### src/rtl/value_to_bcd.sv
`default_nettype none
// +-----------------------------------------------------------------------+
// | value_to_bcd: falling-edge shift-and-add-3 binary to packed BCD       |
// | Revision: 1.0                                                         |
// +-----------------------------------------------------------------------+
module value_to_bcd #(
  parameter int WIDTH  = 32,
  parameter int DIGITS = 10
) (
  input  logic                  clk,
  input  logic                  clr,
  input  logic                  start,
  input  logic                  auto_en,
  input  logic [WIDTH-1:0]      value,
  output logic                  busy,
  output logic                  done,
  output logic [4*DIGITS-1:0]   bcd
);

  localparam int c_cnt_w = $clog2(WIDTH + 1);
  localparam int c_bcd_w = 4 * DIGITS;

  typedef enum logic [0:0] {IDLE = 1'b0, SHIFT = 1'b1} state_t;

  state_t               r_state, w_state_nxt;
  logic [WIDTH-1:0]     r_shift, w_shift_nxt;
  logic [WIDTH-1:0]     r_last, w_last_nxt;
  logic [c_bcd_w-1:0]   r_scratch, w_scratch_nxt;
  logic [c_cnt_w-1:0]   r_count, w_count_nxt;
  logic                 r_busy, w_busy_nxt;
  logic                 r_done, w_done_nxt;
  logic [c_bcd_w-1:0]   r_bcd, w_bcd_nxt;

  logic [c_bcd_w-1:0]   w_adj;
  logic [c_bcd_w-1:0]   w_scratch_sh;
  logic [WIDTH-1:0]     w_shift_sh;
  logic                 w_req;
  logic                 w_unused_msb;

  // Digits >= 5 get +3 before the shift so they carry correctly into the next decade.
  for (genvar g = 0; g < DIGITS; g++) begin : g_digit
    assign w_adj[4*g +: 4] = (r_scratch[4*g +: 4] >= 4'd5) ? r_scratch[4*g +: 4] + 4'd3
                                                           : r_scratch[4*g +: 4];
  end

  assign w_scratch_sh = {w_adj[c_bcd_w-2:0], r_shift[WIDTH-1]};
  assign w_shift_sh   = {r_shift[WIDTH-2:0], 1'b0};
  assign w_unused_msb = w_adj[c_bcd_w-1];
  assign w_req        = start | (auto_en & (value != r_last));

  always_comb begin
    w_state_nxt   = r_state;
    w_shift_nxt   = r_shift;
    w_last_nxt    = r_last;
    w_scratch_nxt = r_scratch;
    w_count_nxt   = r_count;
    w_busy_nxt    = r_busy;
    w_done_nxt    = 1'b0;
    w_bcd_nxt     = r_bcd;
    case (r_state)
      IDLE: begin
        if (w_req) begin
          w_shift_nxt   = value;
          w_last_nxt    = value;
          w_scratch_nxt = '0;
          w_count_nxt   = c_cnt_w'(WIDTH);
          w_busy_nxt    = 1'b1;
          w_state_nxt   = SHIFT;
        end
      end
      SHIFT: begin
        w_scratch_nxt = w_scratch_sh;
        w_shift_nxt   = w_shift_sh;
        w_count_nxt   = r_count - c_cnt_w'(1);
        if (r_count == c_cnt_w'(1)) begin
          w_bcd_nxt   = w_scratch_sh;
          w_done_nxt  = 1'b1;
          w_busy_nxt  = 1'b0;
          w_state_nxt = IDLE;
        end
      end
      default: w_state_nxt = IDLE;
    endcase
  end

  // State advances on the falling edge to line up with the incrementor stage.
  always_ff @(negedge clk or posedge clr) begin
    if (clr) begin
      r_state   <= IDLE;
      r_shift   <= '0;
      r_last    <= '0;
      r_scratch <= '0;
      r_count   <= '0;
      r_busy    <= 1'b0;
      r_done    <= 1'b0;
      r_bcd     <= '0;
    end else begin
      r_state   <= w_state_nxt;
      r_shift   <= w_shift_nxt;
      r_last    <= w_last_nxt;
      r_scratch <= w_scratch_nxt;
      r_count   <= w_count_nxt;
      r_busy    <= w_busy_nxt;
      r_done    <= w_done_nxt;
      r_bcd     <= w_bcd_nxt;
    end
  end

  assign busy = r_busy;
  assign done = r_done;
  assign bcd  = r_bcd;

endmodule
`default_nettype wire

### config.mk
export PLATFORM = asap7
export DESIGN_NAME = value_to_bcd
export DESIGN_NICKNAME = d
export VERILOG_FILES = /design/src/rtl/value_to_bcd.sv
export SDC_FILE = /design/constraint.sdc
export NUM_CORES = 1
export LEC_CHECK = 0
export BUFFER_PORTS_ARGS = -buffer_cell BUFx3_ASAP7_75t_R
export CORE_AREA = 1.5 1.5 14.8 20.2
export CORNER = TC
export CTS_BUF_LIST = BUFx2_ASAP7_75t_R
export DETAILED_ROUTE_END_ITERATION = 10
export DIE_AREA = 0 0 16.3 21.7
export PLACE_DENSITY_LB_ADDON = 0.25
export SLEW_MARGIN = 20
export SYNTH_ARGS = -nofsm -noshare
export SYNTH_HDL_FRONTEND = slang
export SYNTH_SLANG_ARGS = --single-unit
### constraint.sdc
# times in ps, capacitances in fF
create_clock -name clk -period 1259 [get_ports clk]
set_clock_uncertainty 5 [all_clocks]
set_input_delay 125.9 -clock clk [delete_from_list [all_inputs] [get_ports clk]]
set_output_delay 125.9 -clock clk [all_outputs]
set_load 5 [all_outputs]
== Yosys cells after proc, flatten, opt, wreduce, memory -nomap -nowiden ==
Index checks and enable logic that the tools add are counted.

* Register bits: 153
* Word-level logic and storage cells: 63

* Add/sub/neg operators: 11
* Order comparisons: 10
* Equal/unequal tests: 4
* Muxes and demuxes: 24
* Bitwise operators: 3
* Reductions and logical operators: 3

{| class="wikitable"
|+ Operators with widths
! cell !! number
|-
| $pmux W40 S2 || 1
|-
| $pmux W32 S2 || 1
|-
| $ge A4 B3 Y1 const B || 10
|-
| $mux W40 || 1
|-
| $add A4 B2 Y4 const B || 9
|-
| $mux W4 || 9
|-
| $mux W32 || 1
|-
| $ne A32 B32 Y1 || 1
|-
| $pmux W6 S2 || 1
|-
| $eq A6 B1 Y1 const B || 1
|-
| $mux W1 || 6
|-
| $mux W6 || 1
|-
| $reduce_and A2 Y1 || 3
|-
| $sub A6 B1 Y6 const B || 1
|-
| $pmux W1 S2 || 2
|-
| $add A3 B2 Y3 const B || 1
|-
| $mux W3 || 1
|-
| $ne A2 B1 Y1 const B || 1
|-
| $ne A2 B2 Y1 const B || 1
|-
| $and A1 B1 Y1 || 1
|-
| $not A1 Y1 || 1
|-
| $or A1 B1 Y1 || 1
|}

== Logic depth before layout (Yosys ltp) ==
* Word-level depth: 5
* Depth in mapped cells: 9
* Mapped depth without buffers: 6

==> out/results.md <==
* **Die H** 21.7 microns
* **data required time at the worst endpoint** 694 ps
* **Lkg Pwr** 134 nW
* **drt pass-1 iters** 4
* **critical path capture point type** flop
* **starting density of the core** 54.4%
* **unrepaired setup endpoints after global routing** no
* **detailed placer's ending HPWL** 1720 microns
* **type of element launching the critical path** input pin
* **core outline area** 244 sq um
* **cts-stage hold buffer count** 0
* **clock buffers created by TritonCTS** 17
* **share of cells above drive strength 1** 24.8%
* **crit path kind** input pin to flop
* **number of distinct library cells after synthesis** 29
* **CTS tree** built
* **number of hold violations in the final report** 0
* **clock-pin slew on the worst setup and hold paths** 16 ps
* **number of post-CTS setup repair buffers** 0
* **number of buffers inserted by port buffering** 77
* **total power** 257 uW
* **root cell of the clock tree** BUFx2
* **CP Cell Sequence** BUFx3, XOR2x2, AND4x1, AND4x2, AO21x2, NAND2x2, BUFx3, OAI22x1
* **CP peak stage delay** 62 ps
* **Placer Congestion** 0.540
* **slowest library cell on the worst path** NAND2x2
* **Avg Cell Area, Syn** 0.141 sq um
* **Core Util, Final** 64.3%
* **detail-routed via count per cell** 7.03
* **area of placed instances** 145 sq um
* **synth-to-layout area growth** 18.1%
* **number of levels in the clock H-tree** 4
* **Detailed Route WL** 2740 microns
* **wire length of the first global-routing pass** 4470 microns
* **Final TNS setup** 0 ps
* **final design area excluding fillers** 157 sq um
* **headroom to the max-slew limit** 11.6%
* **Main synth FF type** DFFASRHQNx1
* **Die Outline Area** 354 sq um
* **cell with the most instances on the worst path** BUFx3
* **number of buffers on the longest clock path** 2
* **cell area after technology mapping** 133 sq um
* **aggregate global routing overflow** 0
* **count of nets left with antenna violations after detail routing** 0
* **count of instances resized after the clock tree is built** 0
* **Buffers & Inverters on Critical Path** 2
* **synthesized flop and latch total** 153
* **ratio of total power to cell area** 1640 nW/um^2
* **number of pins with negative max-slew slack in the final report** 0
* **max_cap viols** 0
* **slew of the pin with the lowest slew margin** 283 ps
* **register area share after synthesis** 43.7%
* **IO Pins** 78
* **drt wl/cell** 1.92 microns
* **Vias** 10,000
* **Clock Latency Late Sink** 105 ps
* **Min-Delay Path Class** flop to flop
* **First DRT Iteration DRCs** 243
* **cell count after synthesis** 940
* **Async SR Flop Fraction** 100%
* **number of nets in the layout** 1,315
* **CP top delay family** simple AND/OR/NAND/NOR gates
* **number of clock sinks** 153
* **outcome** completed
* **remaining design rule violation count** 0
* **die span in x** 16.3 microns
* **vias in the first global route** 9,663
* **antenna cell count** 0
* **largest net degree at the start of global routing** 163
* **Worst Path Max Fanout** 24
* **total number of yosys warnings** 1
* **VDD IR max** 0.669 mV
* **Rows** 68
* **signal arrival time at the worst endpoint** 461 ps
* **total routing usage reported by global routing** 9.47%
* **number of endpoints failing setup at the final stage** 0
==> cells in the final DEF (no fill, tap or decap), types with 20 or more instances in the layout <==
cell type / count
AO21x1: 44
OA211x2: 33
NAND2x1: 34
NOR2x1: 24
AND4x1: 40
AO32x1: 20
AND5x1: 31
AOI21x1: 50
XOR2x2: 40
AND2x2: 54
AOI22x1: 32
DFFASRHQNx1: 153
BUFx3: 85
INVx1: 285
TIEHIx1: 153
OR3x1: 72
OA21x2: 34
==> power by group <==
part / internal, mW / switching, mW / leakage [nW]
clock network: 0.0425 / 0.102 / 6.86
registers: 0.0936 / 0.0000620 / 25.0
logic: 0.00504 / 0.0138 / 102
==> sequential cells by signal (all words and copies together), names as in the netlist <==
signal / count
busy: 1
bcd: 40
r_scratch: 40
r_last: 32
r_state: 1
r_shift: 32
r_count: 6
done: 1
==> cell families after synthesis <==
family | share of synthesized area [%]
compound gates | 20.5
other cells | 0.0330
flops | 43.7
simple gates | 19.9
buf+inv | 9.34
xor+xnor | 6.52
==> final cells by class <==
type,instances,area [sq um]
Tie cell,153,6.69
Clock inverter,168,9.39
Tap cell,136,3.97
Multi-Input combinational cell,573,62.3
Clock buffer,17,1.24
Timing Repair Buffer,93,9.19
Sequential cell,153,58.0
Inverter,135,5.99
Fill cell,1389,87.1
==> Yosys cell counts (4+ instances only) <==
library cell,n,share of area (%)
NOR2x1,24,1.6
AND5x1,31,2.7
AO21x1,44,2.9
AO32x1,20,1.8
AND2x2,54,3.6
AND4x1,40,3.1
BUFx3,5,0.33
XNOR2x2,14,1.7
INVx1,136,4.5
NAND2x1,34,2.2
DFFASRHQNx1,153,44
XOR2x2,40,4.8
OR3x1,72,4.7
BUFx2,68,3.7
OAI22x1,18,2.0
AND3x1,13,0.86
OA211x2,33,2.9
OR2x2,11,0.72
AOI22x1,32,3.5
BUFx12f,4,0.79
OA21x2,34,2.6
AOI21x1,50,4.4
==> metrics by stage <==
step                cells  worst slack (ps)  hold slack [ps]
floorplan            1092              83.4             49.8
global placement     1240               151             52.2
detailed placement   1242               149             52.5
CTS                  1426               241             51.8
global route         1428               237             54.1
finish               1428               233             52.1
==> per-layer routing <==
metal | share of wire (%) | routed length [microns] | global-route usage (%) | vias up
M5 | 3.4 | 92 | 3.71 | 0
M6 | 0 | 0 | 0 | 0
M2 | 32 | 889 | 19.1 | 5461
M3 | 53 | 1440 | 19.7 | 706
M4 | 12 | 318 | 3.82 | 111
M7 | 0 | 0 | 0 | -
M1 | - | - | - | 3765
==> final timing paths <==
path	from	end	slack, ps	cells past startpoint
worst max-delay path	value[17]	r_scratch[22]$_DFFE_NP0P_	233	8
worst min-delay path	busy$_DFFE_NP0P_	busy$_DFFE_NP0P_	52	1
worst max register to register	r_state$_DFF_NP0_	bcd[35]$_DFFE_NP0P_	698	9
worst min register to register	busy$_DFFE_NP0P_	busy$_DFFE_NP0P_	52	1
max in group asynchronous	clr	bcd[23]$_DFFE_NP0P_	411	3
min in group asynchronous	clr	bcd[6]$_DFFE_NP0P_	682	2
Note: power is estimated with default switching activity, not from simulation.
